$ cat src/rtl/pid_pkg.sv
// Shared widths, FSM encoding, config addresses and clamp helpers for the PID term sequencer.
package pid_pkg;
    localparam int DW   = 6;
    localparam int GW   = 6;
    localparam int FRAC = 2;
    localparam int IW   = 10;
    localparam int PW   = IW + GW + 1;

    typedef enum logic [2:0] {
        IDLE  = 3'd0,
        ERR   = 3'd1,
        MUL_P = 3'd2,
        MUL_I = 3'd3,
        MUL_D = 3'd4,
        DONE  = 3'd5
    } state_t;

    localparam logic [1:0] CFG_KP = 2'd0;
    localparam logic [1:0] CFG_KI = 2'd1;
    localparam logic [1:0] CFG_KD = 2'd2;

    // A value fits when every bit above the target sign bit matches it.
    function automatic logic signed [IW-1:0] sat_iw(input logic signed [IW:0] v);
        logic signed [IW-1:0] r;
        if (v[IW] == v[IW-1]) begin
            r = v[IW-1:0];
        end else if (v[IW]) begin
            r = {1'b1, {(IW-1){1'b0}}};
        end else begin
            r = {1'b0, {(IW-1){1'b1}}};
        end
        return r;
    endfunction

    function automatic logic signed [DW-1:0] sat_dw(input logic signed [PW-1:0] v);
        logic signed [DW-1:0] r;
        logic [PW-DW:0]       hi;
        hi = v[PW-1:DW-1];
        if ((&hi) || !(|hi)) begin
            r = v[DW-1:0];
        end else if (v[PW-1]) begin
            r = {1'b1, {(DW-1){1'b0}}};
        end else begin
            r = {1'b0, {(DW-1){1'b1}}};
        end
        return r;
    endfunction
endpackage

$ cat src/rtl/pid_sat_shift.sv
// Rescales a raw gain product by the gain fraction (floor) and clamps it to a contribution.
module pid_sat_shift
    import pid_pkg::*;
(
    input  logic signed [PW-1:0] prod,
    output logic signed [DW-1:0] res
);
    logic signed [PW-1:0] shifted_s;

    // Arithmetic shift rounds toward minus infinity, then clamp.
    always_comb begin
        shifted_s = prod >>> FRAC;
        res       = sat_dw(shifted_s);
    end
endmodule

$ cat src/rtl/pid_term_sequencer.sv
// Sequences one sample through error/integrator/derivative update and a shared gain multiplier
// to produce the P, I and D contributions.
module pid_term_sequencer
    import pid_pkg::*;
(
    input  logic                 clk,
    input  logic                 rst,
    input  logic                 sample_valid,
    output logic                 sample_ready,
    input  logic signed [DW-1:0] setpoint,
    input  logic signed [DW-1:0] measure,
    input  logic                 cfg_we,
    input  logic [1:0]           cfg_addr,
    input  logic [GW-1:0]        cfg_data,
    input  logic                 int_clear,
    output logic signed [DW-1:0] p_contrib,
    output logic signed [DW-1:0] i_contrib,
    output logic signed [DW-1:0] d_contrib,
    output logic                 contrib_valid,
    output logic                 busy
);
    state_t               state_r;
    logic                 sample_ready_r;
    logic                 contrib_valid_r;
    logic signed [DW-1:0] sp_r, meas_r;
    logic [GW-1:0]        kp_r, ki_r, kd_r;
    logic [GW-1:0]        kp_snap_r, ki_snap_r, kd_snap_r;
    logic signed [DW:0]   e_r, e_prev_r;
    logic signed [DW+1:0] diff_r;
    logic signed [IW-1:0] acc_r, acc_op_r;
    logic signed [DW-1:0] pend_p_r, pend_i_r, pend_d_r;
    logic signed [DW-1:0] p_contrib_r, i_contrib_r, d_contrib_r;

    logic signed [DW:0]   e_s, e_prev_eff_s;
    logic signed [DW+1:0] diff_s;
    logic signed [IW-1:0] acc_base_s, acc_next_s;
    logic signed [IW:0]   acc_sum_s;
    logic signed [IW-1:0] op_s;
    logic [GW-1:0]        gain_s;
    logic signed [PW-1:0] prod_s;
    logic signed [DW-1:0] res_s;

    // ERR-step arithmetic; a concurrent int_clear wipes the history before it is used.
    always_comb begin
        e_s = {sp_r[DW-1], sp_r} - {meas_r[DW-1], meas_r};
        if (int_clear) begin
            e_prev_eff_s = {(DW+1){1'b0}};
            acc_base_s   = {IW{1'b0}};
        end else begin
            e_prev_eff_s = e_prev_r;
            acc_base_s   = acc_r;
        end
        diff_s     = {e_s[DW], e_s} - {e_prev_eff_s[DW], e_prev_eff_s};
        acc_sum_s  = {acc_base_s[IW-1], acc_base_s} + {{(IW-DW){e_s[DW]}}, e_s};
        acc_next_s = sat_iw(acc_sum_s);
    end

    // Operand/gain select for the single shared multiplier.
    always_comb begin
        op_s   = {IW{1'b0}};
        gain_s = {GW{1'b0}};
        case (state_r)
            MUL_P: begin
                op_s   = {{(IW-DW-1){e_r[DW]}}, e_r};
                gain_s = kp_snap_r;
            end
            MUL_I: begin
                op_s   = acc_op_r;
                gain_s = ki_snap_r;
            end
            MUL_D: begin
                op_s   = {{(IW-DW-2){diff_r[DW+1]}}, diff_r};
                gain_s = kd_snap_r;
            end
            default: begin
                op_s   = {IW{1'b0}};
                gain_s = {GW{1'b0}};
            end
        endcase
        prod_s = $signed({{(PW-IW){op_s[IW-1]}}, op_s}) * $signed({{(PW-GW){1'b0}}, gain_s});
    end

    pid_sat_shift u_sat_shift (
        .prod (prod_s),
        .res  (res_s)
    );

    // Sequencer FSM with gain registers, integrator and registered outputs.
    always_ff @(posedge clk or posedge rst) begin
        if (rst) begin
            state_r         <= IDLE;
            sample_ready_r  <= 1'b1;
            contrib_valid_r <= 1'b0;
            sp_r            <= {DW{1'b0}};
            meas_r          <= {DW{1'b0}};
            kp_r            <= {GW{1'b0}};
            ki_r            <= {GW{1'b0}};
            kd_r            <= {GW{1'b0}};
            kp_snap_r       <= {GW{1'b0}};
            ki_snap_r       <= {GW{1'b0}};
            kd_snap_r       <= {GW{1'b0}};
            e_r             <= {(DW+1){1'b0}};
            e_prev_r        <= {(DW+1){1'b0}};
            diff_r          <= {(DW+2){1'b0}};
            acc_r           <= {IW{1'b0}};
            acc_op_r        <= {IW{1'b0}};
            pend_p_r        <= {DW{1'b0}};
            pend_i_r        <= {DW{1'b0}};
            pend_d_r        <= {DW{1'b0}};
            p_contrib_r     <= {DW{1'b0}};
            i_contrib_r     <= {DW{1'b0}};
            d_contrib_r     <= {DW{1'b0}};
        end else begin
            contrib_valid_r <= 1'b0;

            case (cfg_addr)
                CFG_KP:  if (cfg_we) kp_r <= cfg_data; else kp_r <= kp_r;
                CFG_KI:  if (cfg_we) ki_r <= cfg_data; else ki_r <= ki_r;
                CFG_KD:  if (cfg_we) kd_r <= cfg_data; else kd_r <= kd_r;
                default: kp_r <= kp_r;
            endcase

            case (state_r)
                IDLE: begin
                    if (sample_valid && sample_ready_r) begin
                        sp_r           <= setpoint;
                        meas_r         <= measure;
                        kp_snap_r      <= kp_r;
                        ki_snap_r      <= ki_r;
                        kd_snap_r      <= kd_r;
                        sample_ready_r <= 1'b0;
                        state_r        <= ERR;
                    end else begin
                        sample_ready_r <= 1'b1;
                    end
                end
                ERR: begin
                    e_r      <= e_s;
                    diff_r   <= diff_s;
                    acc_r    <= acc_next_s;
                    acc_op_r <= acc_next_s;
                    state_r  <= MUL_P;
                end
                MUL_P: begin
                    pend_p_r <= res_s;
                    state_r  <= MUL_I;
                end
                MUL_I: begin
                    pend_i_r <= res_s;
                    state_r  <= MUL_D;
                end
                MUL_D: begin
                    pend_d_r <= res_s;
                    state_r  <= DONE;
                end
                DONE: begin
                    p_contrib_r     <= pend_p_r;
                    i_contrib_r     <= pend_i_r;
                    d_contrib_r     <= pend_d_r;
                    contrib_valid_r <= 1'b1;
                    e_prev_r        <= e_r;
                    state_r         <= IDLE;
                end
                default: begin
                    state_r <= IDLE;
                end
            endcase

            // Outside ERR the clear wins over any integrator update; in ERR it was folded in above.
            if (int_clear) begin
                e_prev_r <= {(DW+1){1'b0}};
                if (state_r != ERR) begin
                    acc_r <= {IW{1'b0}};
                end
            end
        end
    end

    assign sample_ready  = sample_ready_r;
    assign busy          = ~sample_ready_r;
    assign contrib_valid = contrib_valid_r;
    assign p_contrib     = p_contrib_r;
    assign i_contrib     = i_contrib_r;
    assign d_contrib     = d_contrib_r;
endmodule

$ cat config.mk
export PLATFORM = ihp-sg13g2
export DESIGN_NAME = pid_term_sequencer
export DESIGN_NICKNAME = d
export VERILOG_FILES = /design/src/rtl/pid_pkg.sv /design/src/rtl/pid_sat_shift.sv /design/src/rtl/pid_term_sequencer.sv
export SDC_FILE = /design/constraint.sdc
export NUM_CORES = 1
export LEC_CHECK = 0
export ABC_CLOCK_PERIOD_IN_PS = 4300
export BUFFER_PORTS_ARGS = -buffer_cell sg13g2_buf_2
export CAP_MARGIN = 30
export CORE_ASPECT_RATIO = 1.75
export CORE_MARGIN = 24
export CORE_UTILIZATION = 33
export CTS_CLUSTER_SIZE = 7
export DETAILED_ROUTE_END_ITERATION = 7
export PLACE_DENSITY = 0.59
export SLEW_MARGIN = 20
export SYNTH_ARGS = -nofsm -noshare
export SYNTH_HDL_FRONTEND = slang
export SYNTH_SLANG_ARGS = --single-unit
$ cat constraint.sdc
create_clock -name clk -period 4.3 [get_ports clk]
set_clock_uncertainty 0.1 [all_clocks]
set_input_delay 0.645 -clock clk [delete_from_list [all_inputs] [get_ports clk]]
set_output_delay 0.645 -clock clk [all_outputs]
set_load 0.01 [all_outputs]
After elaboration in Yosys (flattened, before gate mapping)

Index checks and enable logic that the tools add are counted.

Reduce and logical (&&, ||, !) cells: 12
Multipliers: 1
$lt $le $gt $ge: 0
$add $sub $neg: 3
Multiplexer cells: 17
Equality and inequality tests: 10
Shift operators: 0
Div/mod/pow operators: 0
Bitwise operators: 1

Operators by type and width:

| operator                                                                 | count |
|---|---|
| 10-bit two-way mux                                                       | 6 |
| 10-bit case mux with 3 select lines                                      | 1 |
| 7-bit two-way mux                                                        | 3 |
| 6-bit case mux with 3 select lines                                       | 1 |
| 10-bit by 7-bit multiplier with 17-bit output                            | 1 |
| 3-bit case mux with 5 select lines                                       | 1 |
| 6-bit two-way mux                                                        | 2 |
| 10-bit by 7-bit adder with 11-bit output                                 | 1 |
| 10-bit AND reduction                                                     | 1 |
| 10-bit OR reduction                                                      | 1 |
| 2-bit AND reduction                                                      | 4 |
| 7-bit by 7-bit subtractor with 8-bit output                              | 1 |
| 6-bit by 6-bit subtractor with 7-bit output                              | 1 |
| 3-bit by 2-bit equality test with 1-bit output (second input constant)   | 2 |
| 3-bit equality test (second input constant)                              | 2 |
| 3-bit by 1-bit equality test with 1-bit output (second input constant)   | 1 |
| 3-bit zero test                                                          | 1 |
| 3-bit two-way mux                                                        | 1 |
| 3-bit by 1-bit inequality test with 1-bit output (second input constant) | 1 |
| 2-bit by 1-bit equality test with 1-bit output (second input constant)   | 1 |
| 2-bit equality test (second input constant)                              | 1 |
| 2-bit zero test                                                          | 1 |
| 1-bit two-way mux                                                        | 2 |
| 2-bit inequality test (second input constant)                            | 1 |
| other kinds (6)                                                          | 6 |

Bits in writable memories: 0
Memories kept: 0
Register bits after elaboration: 131
Bits of input ports: 25
Memory bits (read-only): 0
Bits in latches: 0
Logic and storage cells: 66

Logic depth before layout (Yosys ltp)

Gate-level depths: netlist (run 1).

Word-level depth: 7
Mapped depth: 27
Gate-level depth less buffers: 18

Modules after synthesis

From an unflattened synthesis (run 1), not the netlist that was laid out.

Cells, all modules: 1141
Area total of the unflattened synthesis: 17073.8 µm²

Modules (own cells, without submodules):

| module             | instances | area each (µm²) | cells an instance |
|---|---|---|---|
| pid_term_sequencer | 1         | 16883.3         | 1126 |
| pid_sat_shift      | 1         | 190.5           | 15 |

Worst setup path after synthesis (run 1)

OpenSTA, ideal clock, no wires.

Path type: reg2reg
From: register state_r[1]
To: register pend_d_r[1]
Slack: 0.859 ns
Library setup time: 0.122 ns
Arrival time: 3.219 ns
Buffers on the path: 4
Required time: 4.078 ns
Cell stages (with the launch flop): 23
Path through: dfrbpq_1 -> buf_16 -> nor2b_2 -> buf_8 -> nand3_1 -> buf_2 -> a221oi_1 -> o21ai_1 -> xnor2_1 -> xor2_1 -> xnor2_1 -> xnor2_1 -> xnor2_1 -> xnor2_1 -> a21o_2 -> nand2_2 -> a221oi_1 -> xor2_1 -> a221oi_1 -> a22oi_1 -> buf_4 -> mux2_2 -> mux2_1

Word-level cells in the longest chain between the ends: 7

Ends and longest elaborated chain:

| what                                                                                      | RTL line                                            | RTL |
|---|---|---|
| from (decl)                                                                               | pid_term_sequencer.sv:22                            | `state_t state_r;` |
| from (signal assigned)                                                                    | pid_term_sequencer.sv:91                            | `state_r <= IDLE;` |
| from (signal assigned)                                                                    | pid_term_sequencer.sv:132                           | `state_r <= ERR;` |
| from (signal assigned)                                                                    | pid_term_sequencer.sv:142                           | `state_r <= MUL_P;` |
| 3-bit equality test or 3-bit by 2-bit equality test with 1-bit output (tied branches)     | pid_term_sequencer.sv:62, pid_term_sequencer.sv:123 |  |
| 10-bit case mux with 3 select lines or 6-bit case mux with 3 select lines (tied branches) | pid_term_sequencer.sv:62                            | `case (state_r)` |
| 10-bit by 7-bit multiplier with 17-bit output                                             | pid_term_sequencer.sv:80                            | `prod_s = $signed({{(PW-IW){op_s[IW-1]}}, op_s}) * $signed({{(PW-GW){1'b0}}, gain_s});` |
| 10-bit OR reduction                                                                       | pid_pkg.sv:39                                       | `if ((&hi) \|\| !(\|hi)) begin` |
| 1-bit zero test                                                                           | pid_pkg.sv:39                                       |  |
| 1-bit logical OR                                                                          | pid_pkg.sv:39                                       |  |
| 6-bit two-way mux                                                                         | pid_pkg.sv:39                                       |  |
| to (signal assigned)                                                                      | pid_term_sequencer.sv:109                           | `pend_d_r <= {DW{1'b0}};` |
| to (signal assigned)                                                                      | pid_term_sequencer.sv:153                           | `pend_d_r <= res_s;` |
| to (decl)                                                                                 | pid_term_sequencer.sv:31                            | `logic signed [DW-1:0] pend_p_r, pend_i_r, pend_d_r;` |

Several ways; a longest one is shown, not always the timed one.
A chain may end at the register's enable or synchronous reset.

Worst setup path in the final report (run 1)

From: register state_r[1]
To: register pend_d_r[3]

Same word-level chain as after synthesis.

==> results of run 1 <==
flip-flops by register name, indices dropped and copies added (netlist names), 7 cells and up:
name,cells
diff_r,8
e_prev_r,7
e_r,7
acc_r,10
acc_op_r,10
area by class of cell:
type                    count  area, um^2  share of cell area (%)
clock buffers              49        2220                    10.8
multi-input cells         955       10400                    50.4
clock inverters             3        16.3                  0.0790
inverters                  28         152                   0.738
repair buffers            182        1430                    6.94
flip-flops and latches    131        6420                    31.1
power groups by stage:
stage,Sequential (mW),Clock [mW],Combinational [mW]
finish,2.57,2.21,3.54
detailed placement,2.59,0,3.43
floorplan,2.52,0,2.76
CTS,2.58,2.23,3.44
global route,2.62,2.29,3.91
global placement,2.58,0,3.38
worst max-delay path, stage by stage (launching register included):
cell and delay, ns:
sg13g2_dfrbpq_1 0.19, sg13g2_nor2b_1 0.25, sg13g2_buf_1 0.16, sg13g2_a22oi_1 0.21, sg13g2_a22oi_1 0.30, sg13g2_xor2_1 0.18
sg13g2_xnor2_1 0.17, sg13g2_xor2_1 0.22, sg13g2_xor2_1 0.16, sg13g2_xnor2_1 0.16, sg13g2_xnor2_1 0.17, sg13g2_and2_1 0.15
sg13g2_nor4_2 0.20, sg13g2_a22oi_1 0.14, sg13g2_a221oi_1 0.23, sg13g2_xor2_1 0.21, sg13g2_a221oi_1 0.07, sg13g2_a22oi_1 0.14
sg13g2_buf_2 0.16, sg13g2_mux2_2 0.20, sg13g2_mux2_1 0.11
repair_timing:
item / in CTS / in global routing
setup buffers: 0 / 36
hold buffers: 0 / 0
endpoints found under the setup margin: 0 / 15
gates resized for setup: 0 / 7
kinds of logic (layout without fill, tap and decap cells):
group	after synthesis	count (layout)	share of synthesized area [%]
buffers and inverters	129	262	6.32
xor gates and xnor gates	109	109	8.81
DFF	131	131	35.7
AOI/OAI and AO/OA	291	291	17.0
and+or+nand+nor	455	455	22.0
muxes	100	100	10.2
through the flow:
stage	area, um^2	setup TNS (ns)	setup WS [ns]
final	20700	0	0.326
after global placement	18100	0	0.224
after global routing	20700	-0.124	-0.0346
after detailed placement	18100	0	0.125
after floorplan	18000	0	0.859
after CTS	20400	0	0.115
worst max path at each step:
stage             endpoint  slack [ns]  cells after the start  startpoint
2_1_floorplan  pend_d_r[1]        0.86                     22  state_r[1]
3_3_place_gp   pend_d_r[2]        0.22                     22  state_r[0]
3_5_place_dp   pend_d_r[1]        0.13                     23  state_r[2]
4_1_cts        pend_d_r[3]        0.12                     23  state_r[2]
5_1_grt        pend_d_r[3]       -0.03                     23  state_r[2]
6_report       pend_d_r[3]        0.33                     20  state_r[1]
metal layers:
layer | share of wire (%) | vias up | wire length, um | global-route usage, %
Metal1 | - | 4626 | - | -
Metal2 | 58 | 4133 | 22100 | 18.3
Metal3 | 34 | 355 | 13000 | 7.68
Metal4 | 7.7 | 6 | 2920 | 0.414
Metal5 | 0.013 | - | 5 | 0
cells in the final DEF, fill, tap and decap left out:
master and count:
sg13g2_nand2_1 164, sg13g2_dfrbpq_1 131, sg13g2_buf_1 126, sg13g2_mux2_1 95, sg13g2_o21ai_1 87, sg13g2_a21oi_1 81
sg13g2_xnor2_1 77, sg13g2_nor2_1 71, sg13g2_buf_2 54, sg13g2_a22oi_1 53, sg13g2_buf_16 49, sg13g2_a221oi_1 35
sg13g2_nand3_1 35, sg13g2_nor2b_1 34, sg13g2_and2_1 33, sg13g2_a21o_1 32, sg13g2_xor2_1 32, sg13g2_inv_1 31
sg13g2_nor3_1 15, sg13g2_nand2b_1 15, sg13g2_nand3b_1 14, sg13g2_nor4_1 13, sg13g2_and3_1 13, sg13g2_or2_1 12
sg13g2_nand4_1 11, sg13g2_or3_1 10, sg13g2_mux2_2 5, sg13g2_nand2_2 4, sg13g2_or4_1 3, sg13g2_and4_1 3
sg13g2_nor4_2 2, sg13g2_a21oi_2 2, sg13g2_buf_4 2, sg13g2_nor2b_2 1, sg13g2_and2_2 1, sg13g2_nor2_2 1
sg13g2_a21o_2 1
==> impl_summary.md, run 1 <==
Global routing
The final global-route overflow total is 0. The initial antenna violation count is 0. Global routing used 6.29% of the available tracks across all layers. The first-pass GRT wire length is between 50 and 60 mm. Entering global routing, the biggest net connects 17 pins. The number of global-route vias before repair is between 8,000 and 9,000.

Worst setup path
The count of cells along the worst register-to-register path is 20. The setup check on the worst reg-to-reg path leaves a slack of ~0.33 ns. The arrival time at the worst endpoint is 4.05 ns. The worst register-to-register path ends at pend_d_r[3]. STA classifies the critical path startpoint as a flip-flop. Data on the critical path is required at its endpoint by around 4.4 ns.

The start of the worst register-to-register path is state_r[1]. The worst setup path is captured at a flip-flop. By startpoint and endpoint, the worst setup path is classified as flip-flop to flip-flop.

Along the worst path, the maximum fanout reaches 7.

Synthesis
The mapped netlist covers ~18,000 um^2. The share of the synthesized area in the top cell type is ~36%. A synthesized cell averages ~15 um^2. The most used flip-flop cell after synthesis is sg13g2_dfrbpq_1. The post-synthesis instance total is around 1,200. The number of warnings reported in the yosys synthesis log is 1.

Ranked by instance count, the synthesized netlist is headed by sg13g2_nand2_1, sg13g2_dfrbpq_1, sg13g2_mux2_1, sg13g2_o21ai_1, sg13g2_a21oi_1. The synthesized design contains around 130 register bits. The leading cell type by number of instances after synthesis is sg13g2_nand2_1. The net count after synthesis is between 1,000 and 1,500. Ranked by total cell area, the synthesized netlist is headed by sg13g2_dfrbpq_1, sg13g2_mux2_1, sg13g2_nand2_1. The share of the yosys chip area belonging to registers is between 30% and 40%. The netlist uses 38 different library cells. Of all cell types, the one taking the most synthesized area is sg13g2_dfrbpq_1.

Clock tree
The number of sinks handled by clock tree synthesis is about 130. TritonCTS created between 40 and 50 clock buffers. The root buffer cell chosen for the clock tree is sg13g2_buf_16.

The clock reaches the later pin of the worst-skew pair after between 0.2 and 0.3 ns. The clock-pin transition on the worst setup and hold timing paths is roughly 0.02 ns. The CTS tree is built.

In this run the deepest clock path goes through 3 buffers. In this run the number of H-tree levels came out at 5.

Floorplanning
The count of standard-cell rows is 80. After floorplanning, the core was sized to cover about 53,000 um^2. From left edge to right edge, the die measures 224 um. The initial utilization of the core area, before any placement, comes to 33.7%.

The die covers roughly 80,000 um^2. The I/O pin count is 46. During tapcell insertion the tool placed 0 well taps. The y dimension of the die is around 360 um.

Route
The count of nets left with antenna violations after detail routing is 0. Before antenna repair, the detailed router went through 5 iterations. Detailed routing inserted a total of 9,120 vias.

In this run, the number of DRC markers left after iteration 0 of detailed routing was between 600 and 700. Dividing the detail-routed wire length by the instance count gives ~28 um. The residual DRC count is 0. Dividing the detail-routed via count by the number of cells gives 6.77. The post-detailed-routing wire length is about 38 mm.

Worst hold path
The worst hold path was traced through 2 stages. For hold timing, the worst endpoint is pend_p_r[0]. The start point of the worst min-delay path is pend_p_r[0]. In this run the worst hold path is classified as flip-flop to flip-flop.

Status
The checks that failed: max-fanout violations. The flow ran to the end, but the final reports show violations.

Power and ir drop
Total power for the finished layout comes to 8.32 mW. The design internal power is between 5 and 6 mW. Per report_power, the sequential group accounts for a little under a third of the total. IR analysis of the VDD net gives a maximum drop of 0.00844 V. The power share of the clock group is between 20% and 30%. The switching fraction of total power is 33.4%. For this design the static power due to leakage is between 2000 and 2500 nW. For this design the total switching power over the nets is roughly 2.8 mW. Power spread over the standard cell area amounts to a little over 400 nW/um^2. Combinational logic burns between 40% and 50% of the power.

Placed design
The cell total after placement is 1,260. The routability-driven placement congestion ratio is around 0.53. Once detailed placement completed, the half-perimeter wirelength came to 30.3 mm. Port buffering added 45 buffers.

Final layout
Cells fill 38.8% of the core in the end. The net total in the final layout is roughly 1,400. The count of antenna diodes in the layout is 0. The finished layout holds about 1,300 standard cells, fillers aside. The fraction of layout instances using a drive strength above 1 is under 10%. Counting the fill cells in the layout gives between 3,000 and 4,000. The post-synthesis to final-layout area growth is 15.0%.

STA
After layout, the worst path uses between 90% and 100% of the clock period. The final hold violation count came to 0. Setup violations remaining at the end of the flow were counted as 0. The max-fanout violation count was 1. The final max-slew violation count is 0. The minimum hold slack is around 0.18 ns. At the pin with the least slew margin, the transition time is between 0.8 and 0.9 ns.

The headroom to the max-slew limit is about two thirds. The shortest clock period the worst path allows after layout is approximately 4.0 ns. The maximum achievable frequency is between 200 and 300 MHz.

Run
The number of max-capacitance violations reported is 0.
(Power assumes the default switching activity.)
==> inputs of run 2 (changes only) <==
--- a/config.mk
+++ b/config.mk
@@ -11,6 +11,7 @@
 export CORE_ASPECT_RATIO = 1.75
 export CORE_MARGIN = 24
 export CORE_UTILIZATION = 33
+export CTS_BUF_LIST = sg13g2_buf_8
 export CTS_CLUSTER_SIZE = 7
 export DETAILED_ROUTE_END_ITERATION = 7
 export PLACE_DENSITY = 0.59
==> impl_summary.md, run 2 (synthesized netlist as in run 1, its figures left out) <==
Floorplanning
The count of standard-cell rows came to 80 (unchanged). The die footprint is 80,000 um^2 (unchanged). The horizontal extent of the die is 224 um (unchanged).

The placeable core region is 53,300 um^2 (unchanged). The y dimension of the die was 357 um (unchanged). The total number of tap cells is 0 (unchanged).

The initial core utilization is 33.7% (unchanged). The I/O pin count is 46 (unchanged).

Placed design
The placed wire-length estimate came to 30.3 mm (unchanged). The routability-driven placement congestion ratio is 0.526 (unchanged). The count of port buffers added during placement is 45 (unchanged). The cell total after placement is 1,260 (unchanged).

Route
The number of iterations in the first detailed-routing pass came to 5 (unchanged). The top layer used by detailed routing is Metal5. The via count is 9,107 (-0.14%). The first-iteration detailed-routing DRC count is 717 (+6.5%). The Metal4 layer wire length in the routed design is 2.84 mm (-2.7%).

The count of nets left with antenna violations after detail routing is 0 (unchanged). The total length of routed Metal3 wires was 12.8 mm (-1.6%). The total routed wire length on the Metal2 layer is 22.2 mm (+0.42%). The via density per instance is 6.76 (-0.14%).

The residual DRC count was 0 (unchanged). The average wire per cell in the routed design is 28.0 um (-0.48%). The post-detailed-routing wire length is 37.8 mm (-0.48%).

Final layout
In the final layout, the registers with the most flip-flops are acc_op_r: 10 flops, acc_r: 10 flops, diff_r: 8 flops. The top cell types in the final layout, fill and taps aside, are sg13g2_nand2_1, sg13g2_dfrbpq_1, sg13g2_buf_1. The net total in the final layout is 1,372 (unchanged). The most common cell after layout, fill and taps aside is sg13g2_nand2_1. The fraction of layout instances using a drive strength above 1 was 9.05% (unchanged). The count of antenna diodes in the layout was 0 (unchanged). The number of cells in the finished layout apart from fillers is 1,348 (unchanged). Relative to the synthesized area, the layout overhead comes to 9.09%.

The final cell utilization of the core is 36.8% (-2.0 points).

STA
The number of setup violations in the final report came to 0 (unchanged). The final max-slew violation count is 0 (unchanged). The pin slew with the least headroom to its limit came to 0.763 ns (-0.0650 ns).

The shortest clock period the worst path allows after layout was 3.98 ns (+0.00543 ns). The headroom to the max-slew limit is 69.6% (+2.6 points). The portion of the clock cycle consumed by the worst path in the final layout is 92.5% (+0.13 points). The maximum achievable frequency is 251 MHz (-0.14%). The final total negative setup slack is 0 ns (unchanged). The max-fanout violation count is 1 (unchanged). The final hold violation count is 0 (unchanged).

Worst hold path
The start point of the worst min-delay path is pend_p_r[0]. The worst hold-check path type is flip-flop to flip-flop.

Worst setup path
STA classifies the critical path startpoint as a flip-flop. The slowest cell on the critical path is sg13g2_a22oi_1. In this run the worst setup path begins at state_r[1].

The maximum fanout encountered on the critical timing path is 7 (unchanged). The start of the worst register-to-register path is state_r[1]. The worst path required time is 4.39 ns (+0.02 ns). The critical path class is flip-flop to flip-flop.

The stage delay of the slowest cell on the critical path is 0.30 ns (about the same). Traced cell by cell, the critical path runs through nor2b_1, buf_1, a22oi_1, a22oi_1, xor2_1, xnor2_1, xor2_1, xor2_1, xnor2_1, xnor2_1, and2_1, nor4_2, a22oi_1, a221oi_1, xor2_1, a221oi_1, a22oi_1, buf_2, mux2_2, mux2_1. The endpoint kind of the worst setup timing path is a flip-flop. The arrival time at the worst endpoint is 4.07 ns (+0.02 ns).

Power and ir drop
The proportion of power drawn by flip-flops and latches was 34.9% (+4.0 points). The total leakage power is 2200 nW (+1.2%). The worst-case vdd ir drop is 0.00842 V (-0.30%). The switching fraction of total power was 35.8% (+2.3 points). The switching power of the nets came to 2.63 mW (-5.5%). The power density relative to cell area is 375 nW/um^2 (-6.8%). The design internal power is 4.72 mW (-15%). The proportion of power drawn by combinational gates is 48.1% (+5.5 points). The power share of the clock group is 16.9% (-9.6 points).

Clock tree
The clock root buffer master is sg13g2_buf_8. The CTS tree is built. The clock latency reported for the late side of the worst-skew pair is 0.31 ns (+0.02 ns). The clock-pin transition on the worst setup and hold timing paths is 0.02 ns (about the same).

The clock buffer count from CTS is 49 (unchanged). The number of buffers between clock root and the deepest sink was 3 (unchanged). The count of H-tree levels built during CTS was 5 (unchanged). The number of sinks handled by clock tree synthesis is 131 (unchanged).

Global routing
The overall fraction of global-route tracks in use is 6.22% (-0.067 points). The final global-route overflow total is 0 (unchanged). The number of global-route vias before repair is 8,676 (-0.40%). The first-pass GRT wire length was 58.3 mm (-0.97%). The initial antenna violation count was 0 (unchanged). The maximum number of pins on one net before global-route repair is 17 (unchanged).

Run
The number of max-capacitance violations reported is 0 (unchanged).

Status
The flow ran to the end, but the final reports show violations. The checks that failed: max-fanout violations.
[run 2: path summary, 6_finish.rpt]
path | to | slack [ns] | cells after the start
worst max-delay path | pend_i_r[3] | 0.32 | 20
worst min-delay path | pend_p_r[0] | 0.18 | 2
worst max register to register | pend_i_r[3] | 0.32 | 20
worst min register to register | pend_p_r[0] | 0.18 | 2
max in group asynchronous | acc_r[7] | 2.53 | 6
min in group asynchronous | kp_r[5] | 0.59 | 2
[run 2: per-layer routing]
metal   vias to the layer above  track usage (%)
Metal3                      380             7.56
Metal1                     4623                -
Metal4                        6            0.468
Metal2                     4098             18.1
Metal5                        -                0
[run 2: through the flow]
step	cell area (um^2)	hold WS, ns	setup slack (ns)	power, mW
after floorplan	18000	0.161	0.859	5.28
after global placement	18100	0.172	0.224	5.97
after detailed placement	18100	0.176	0.125	6.02
after CTS	19300	0.182	0.0849	7.28
after global routing	19600	0.199	-0.0430	7.85
final	19600	0.179	0.320	7.35
[run 2: worst max-delay path, delay by kind of cell (launching register included)]
| kind | cells | cell delay (ns) |
|---|---|---|
| buf+inv | 2 | 0.31 |
| xor+xnor | 7 | 1.27 |
| compound gates | 6 | 1.10 |
| simple gates | 3 | 0.60 |
| mux | 2 | 0.32 |
| flops | 1 | 0.19 |
[run 2: power by group through the flow]
stage | combinational (mW) | sequential (mW) | clock [mW]
after global routing | 3.91 | 2.62 | 1.33
after detailed placement | 3.43 | 2.59 | 0
after floorplan | 2.76 | 2.52 | 0
after global placement | 3.38 | 2.58 | 0
final | 3.54 | 2.57 | 1.25
after CTS | 3.44 | 2.58 | 1.27
[run 2: cell type report]
class	instances	area [um^2]
Multi-Input combinational cell	955	10400
Fill cell	3446	33700
Clock inverter	3	16.3
Clock buffer	49	1160
Sequential cell	131	6420
Inverter	28	152
Timing Repair Buffer	182	1430
[run 2: what timing repair did]
item / 4_1_cts / 5_1_grt
hold buffers: 0 / 0
endpoints found under the setup margin: 0 / 15
gates resized for setup: 0 / 7
setup buffers: 0 / 36
==> inputs of run 3 (changes only) <==
--- a/config.mk
+++ b/config.mk
@@ -5,6 +5,7 @@
 export SDC_FILE = /design/constraint.sdc
 export NUM_CORES = 1
 export LEC_CHECK = 0
+export ABC_AREA = 1
 export ABC_CLOCK_PERIOD_IN_PS = 4300
 export BUFFER_PORTS_ARGS = -buffer_cell sg13g2_buf_2
 export CAP_MARGIN = 30
@@ -14,7 +15,7 @@
 export CTS_BUF_LIST = sg13g2_buf_8
 export CTS_CLUSTER_SIZE = 7
 export DETAILED_ROUTE_END_ITERATION = 7
-export PLACE_DENSITY = 0.59
+export PLACE_DENSITY = 0.6
 export SLEW_MARGIN = 20
 export SYNTH_ARGS = -nofsm -noshare
 export SYNTH_HDL_FRONTEND = slang
==> impl_summary.md, run 3 <==
Placed design
The setup slack after placement was 0.425 ns (+0.299 ns). The total placed instance area is 15,900 um^2 (-12%). The cell total after placement is 1,166 (-7.5%). The placed wire-length estimate came to 23.2 mm (-23%). The count of port buffers added during placement is 45 (unchanged). The routability-driven placement congestion ratio is 0.475 (-9.7%).

STA
The final max-slew violation count is 0 (unchanged). The number of setup violations in the final report is 0 (unchanged). The portion of the clock cycle consumed by the worst path in the final layout came to 87.8% (-4.7 points). The pin slew with the least headroom to its limit is 0.382 ns (-0.382 ns). The headroom to the max-slew limit is 84.8% (+15 points). The maximum achievable frequency was 265 MHz (+5.4%).

The minimum setup slack in the final design came to 0.524 ns (+0.203 ns). The shortest clock period the worst path allows after layout was 3.78 ns (-0.203 ns). The minimum hold slack was 0.186 ns (+0.00758 ns). Setup repair after global routing left no endpoint under its margin. The final hold violation count came to 0 (unchanged).

The max-fanout violation count is 1 (unchanged). The final total negative setup slack is 0 ns (unchanged).

Worst setup path
The critical path class is flip-flop to flip-flop. The worst register-to-register path ends at pend_i_r[3]. The sort of element at the start of the critical path is a flip-flop. The arrival time at the worst endpoint is 3.86 ns (-0.21 ns). The reg2reg setup slack is 0.52 ns (+0.20 ns). The stage delay of the slowest cell on the critical path is 0.32 ns (+0.02 ns).

The worst register-to-register path begins at state_r[2]. The count of cells along the worst register-to-register path is 34 (+70%). The worst path required time came to 4.39 ns (about the same). The slowest cell on the critical path is sg13g2_nand3_1. The start point of the critical path is state_r[2]. The maximum fanout encountered on the critical timing path came to 7 (unchanged).

The capture point of the worst path is pend_i_r[3]. The worst setup path is captured at a flip-flop.

Route
The average wire per cell in the routed design is 23.3 um (-17%). The first-iteration detailed-routing DRC count was 391 (-45%). The count of nets left with antenna violations after detail routing was 0 (unchanged). The via count is 7,177 (-21%). The number of iterations in the first detailed-routing pass was 4 (-1). The residual DRC count is 0 (unchanged). The post-detailed-routing wire length was 28.4 mm (-25%). The via density per instance is 5.89 (-13%).

Floorplanning
The placeable core region is 46,400 um^2 (-13%). The horizontal extent of the die came to 212 um (-5.5%). The total number of tap cells is 0 (unchanged). The count of standard-cell rows is 75 (-6.3%). The y dimension of the die is 335 um (-6.1%). The die footprint is 71,000 um^2 (-11%). The initial core utilization was 33.4% (-0.27 points). The I/O pin count is 46 (unchanged).

Power and ir drop
The power share of the clock group is 19.5% (+2.6 points). The worst-case vdd ir drop came to 0.0239 V (+180%). The switching power of the nets is 2.13 mW (-19%). The switching fraction of total power is 33.7% (-2.1 points).

The proportion of power drawn by combinational gates is 40.1% (-8.0 points). The proportion of power drawn by flip-flops and latches was 40.4% (+5.5 points). The total power draw was 6.33 mW (-14%). The design internal power came to 4.20 mW (-11%). The power density relative to cell area is 370 nW/um^2 (-1.4%). The total leakage power was 1900 nW (-13%).

Synthesis
The leading cell type by number of instances after synthesis is sg13g2_nand2_1. The net count after synthesis was 1,123 (-9.4%). The cell taking the most area after synthesis is sg13g2_dfrbpq_1.

The number of warnings reported in the yosys synthesis log is 1 (unchanged). The combined area of all synthesized cells is 15,500 um^2 (-14%). Sorting the synthesized cells by area gives the leading types as sg13g2_dfrbpq_1, sg13g2_nand2_1, sg13g2_xnor2_1. The post-synthesis instance total is 1,098 (-9.6%). The average size of a mapped cell is 14.1 um^2 (-4.4%). Sorting the synthesized cells by how often they occur yields sg13g2_nand2_1, sg13g2_dfrbpq_1, sg13g2_inv_1, sg13g2_nor2_1, sg13g2_nand3_1.

The count of distinct cell types in the synthesized netlist is 34 (-11%). The share of the yosys chip area belonging to registers is 41.3% (+5.6 points). The share of the synthesized area in the top cell type is 41.3% (+5.6 points). The most used flip-flop cell after synthesis is sg13g2_dfrbpq_1. The synthesized flop and latch total was 131 (unchanged).

Final layout
The fraction of layout instances using a drive strength above 1 is 12.2% (+3.2 points). The final cell utilization of the core is 36.9% (+0.094 points). The most common cell after layout, fill and taps aside is sg13g2_nand2_1. The count of antenna diodes in the layout is 0 (unchanged). In the layout the commonest cells are sg13g2_nand2_1, sg13g2_dfrbpq_1, sg13g2_inv_1. The number of cells in the finished layout apart from fillers came to 1,218 (-9.6%). The final instance area is 17,100 um^2 (-13%).

The largest registers in the layout are acc_op_r: 10 flops, acc_r: 10 flops, diff_r: 8 flops. The post-synthesis to final-layout area growth is 10.2%. The number of inserted filler cells in the final layout is 3,048 (-12%). The net total in the final layout is 1,242 (-9.5%).

Global routing
The maximum number of pins on one net before global-route repair is 17 (unchanged). The number of global-route vias before repair is 6,897 (-21%). The initial antenna violation count is 0 (unchanged). The final global-route overflow total is 0 (unchanged). The overall fraction of global-route tracks in use is 5.44% (-0.78 points).

The first-pass GRT wire length is 44.5 mm (-24%).

Clock tree
The clock latency reported for the late side of the worst-skew pair came to 0.31 ns (about the same). The number of buffers between clock root and the deepest sink is 3 (unchanged). TritonCTS built the clock tree. The hold buffer count at CTS is 0 (unchanged). The number of sinks handled by clock tree synthesis is 131 (unchanged). The clock root buffer master is sg13g2_buf_8. The clock-pin transition on the worst setup and hold timing paths is 0.03 ns (about the same). The count of H-tree levels built during CTS is 5 (unchanged). The clock buffer count from CTS is 49 (unchanged).

Worst hold path
In this run the worst hold path is classified as flip-flop to flip-flop.

Status
The checks that failed: max-fanout violations. The flow ran to the end, but the final reports show violations.

Run
The number of max-capacitance violations reported is 0 (unchanged).
-- run 3: changes by cell type in the layout (fill, tap and decap cells not counted), sizes merged, moves of 35 or more --
cell   delta
nand2    +99
nand3    +52
a22oi    -50
a21oi    -35
buf      -80
mux2     -57
inv      +84
-- run 3: power by group through the flow --
stage                     clock network (mW)  logic, mW  registers, mW
after floorplan                            0       2.04           2.51
after global placement                     0       2.51           2.57
after detailed placement                   0       2.55           2.57
after CTS                               1.25       2.56           2.56
after global routing                    1.31       2.86           2.60
final                                   1.23       2.54           2.55
-- run 3: timing repair --
action,CTS,global route
resized for setup,0,1
setup buffers,0,0
endpoints found under the setup margin,0,15
-- run 3: worst min path at each step --
stage          depth (start not counted)       to  slack, ns  startpoint
2_1_floorplan                          2  kd_r[0]       0.17     kd_r[0]
3_3_place_gp                           2  kd_r[2]       0.18     kd_r[2]
3_5_place_dp                           2  kp_r[1]       0.18     kp_r[1]
4_1_cts                                2  ki_r[1]       0.19     ki_r[1]
5_1_grt                                2  kd_r[5]       0.20     kd_r[5]
6_report                               2  kd_r[5]       0.19     kd_r[5]
-- run 3: area by class of cell --
cell class	count	area [um^2]	area share, %
clock inverters	3	16.3	0.0954
flip-flops and latches	131	6420	37.5
inverters	112	655	3.83
repair buffers	102	822	4.80
multi-input cells	821	8040	47.0
clock buffers	49	1160	6.76
-- run 3: worst max-delay path: cells and delay by family (launching register included) --
| family | cells | cell delay [ns] |
|---|---|---|
| simple gates | 26 | 2.23 |
| xor+xnor | 5 | 0.74 |
| buf+inv | 2 | 0.29 |
| flops | 1 | 0.22 |
| compound gates | 1 | 0.07 |
-- run 3: per-layer routing --
layer | global-route usage (%) | wire length [um]
Metal5 | 0 | 16
Metal3 | 6.61 | 9600
Metal2 | 16.1 | 17500
Metal4 | 0.0737 | 1250
-- run 3: cells by family (layout without fill, tap and decap cells) --
kind of cell | count (synthesis) | after routing | share of synthesized area [%]
and+or+nand+nor | 526 | 526 | 27.5
DFF | 131 | 131 | 41.3
AOI/OAI and AO/OA | 134 | 134 | 8.19
muxes | 43 | 43 | 5.03
xor gates and xnor gates | 118 | 118 | 11.0
buffers and inverters | 146 | 266 | 6.87
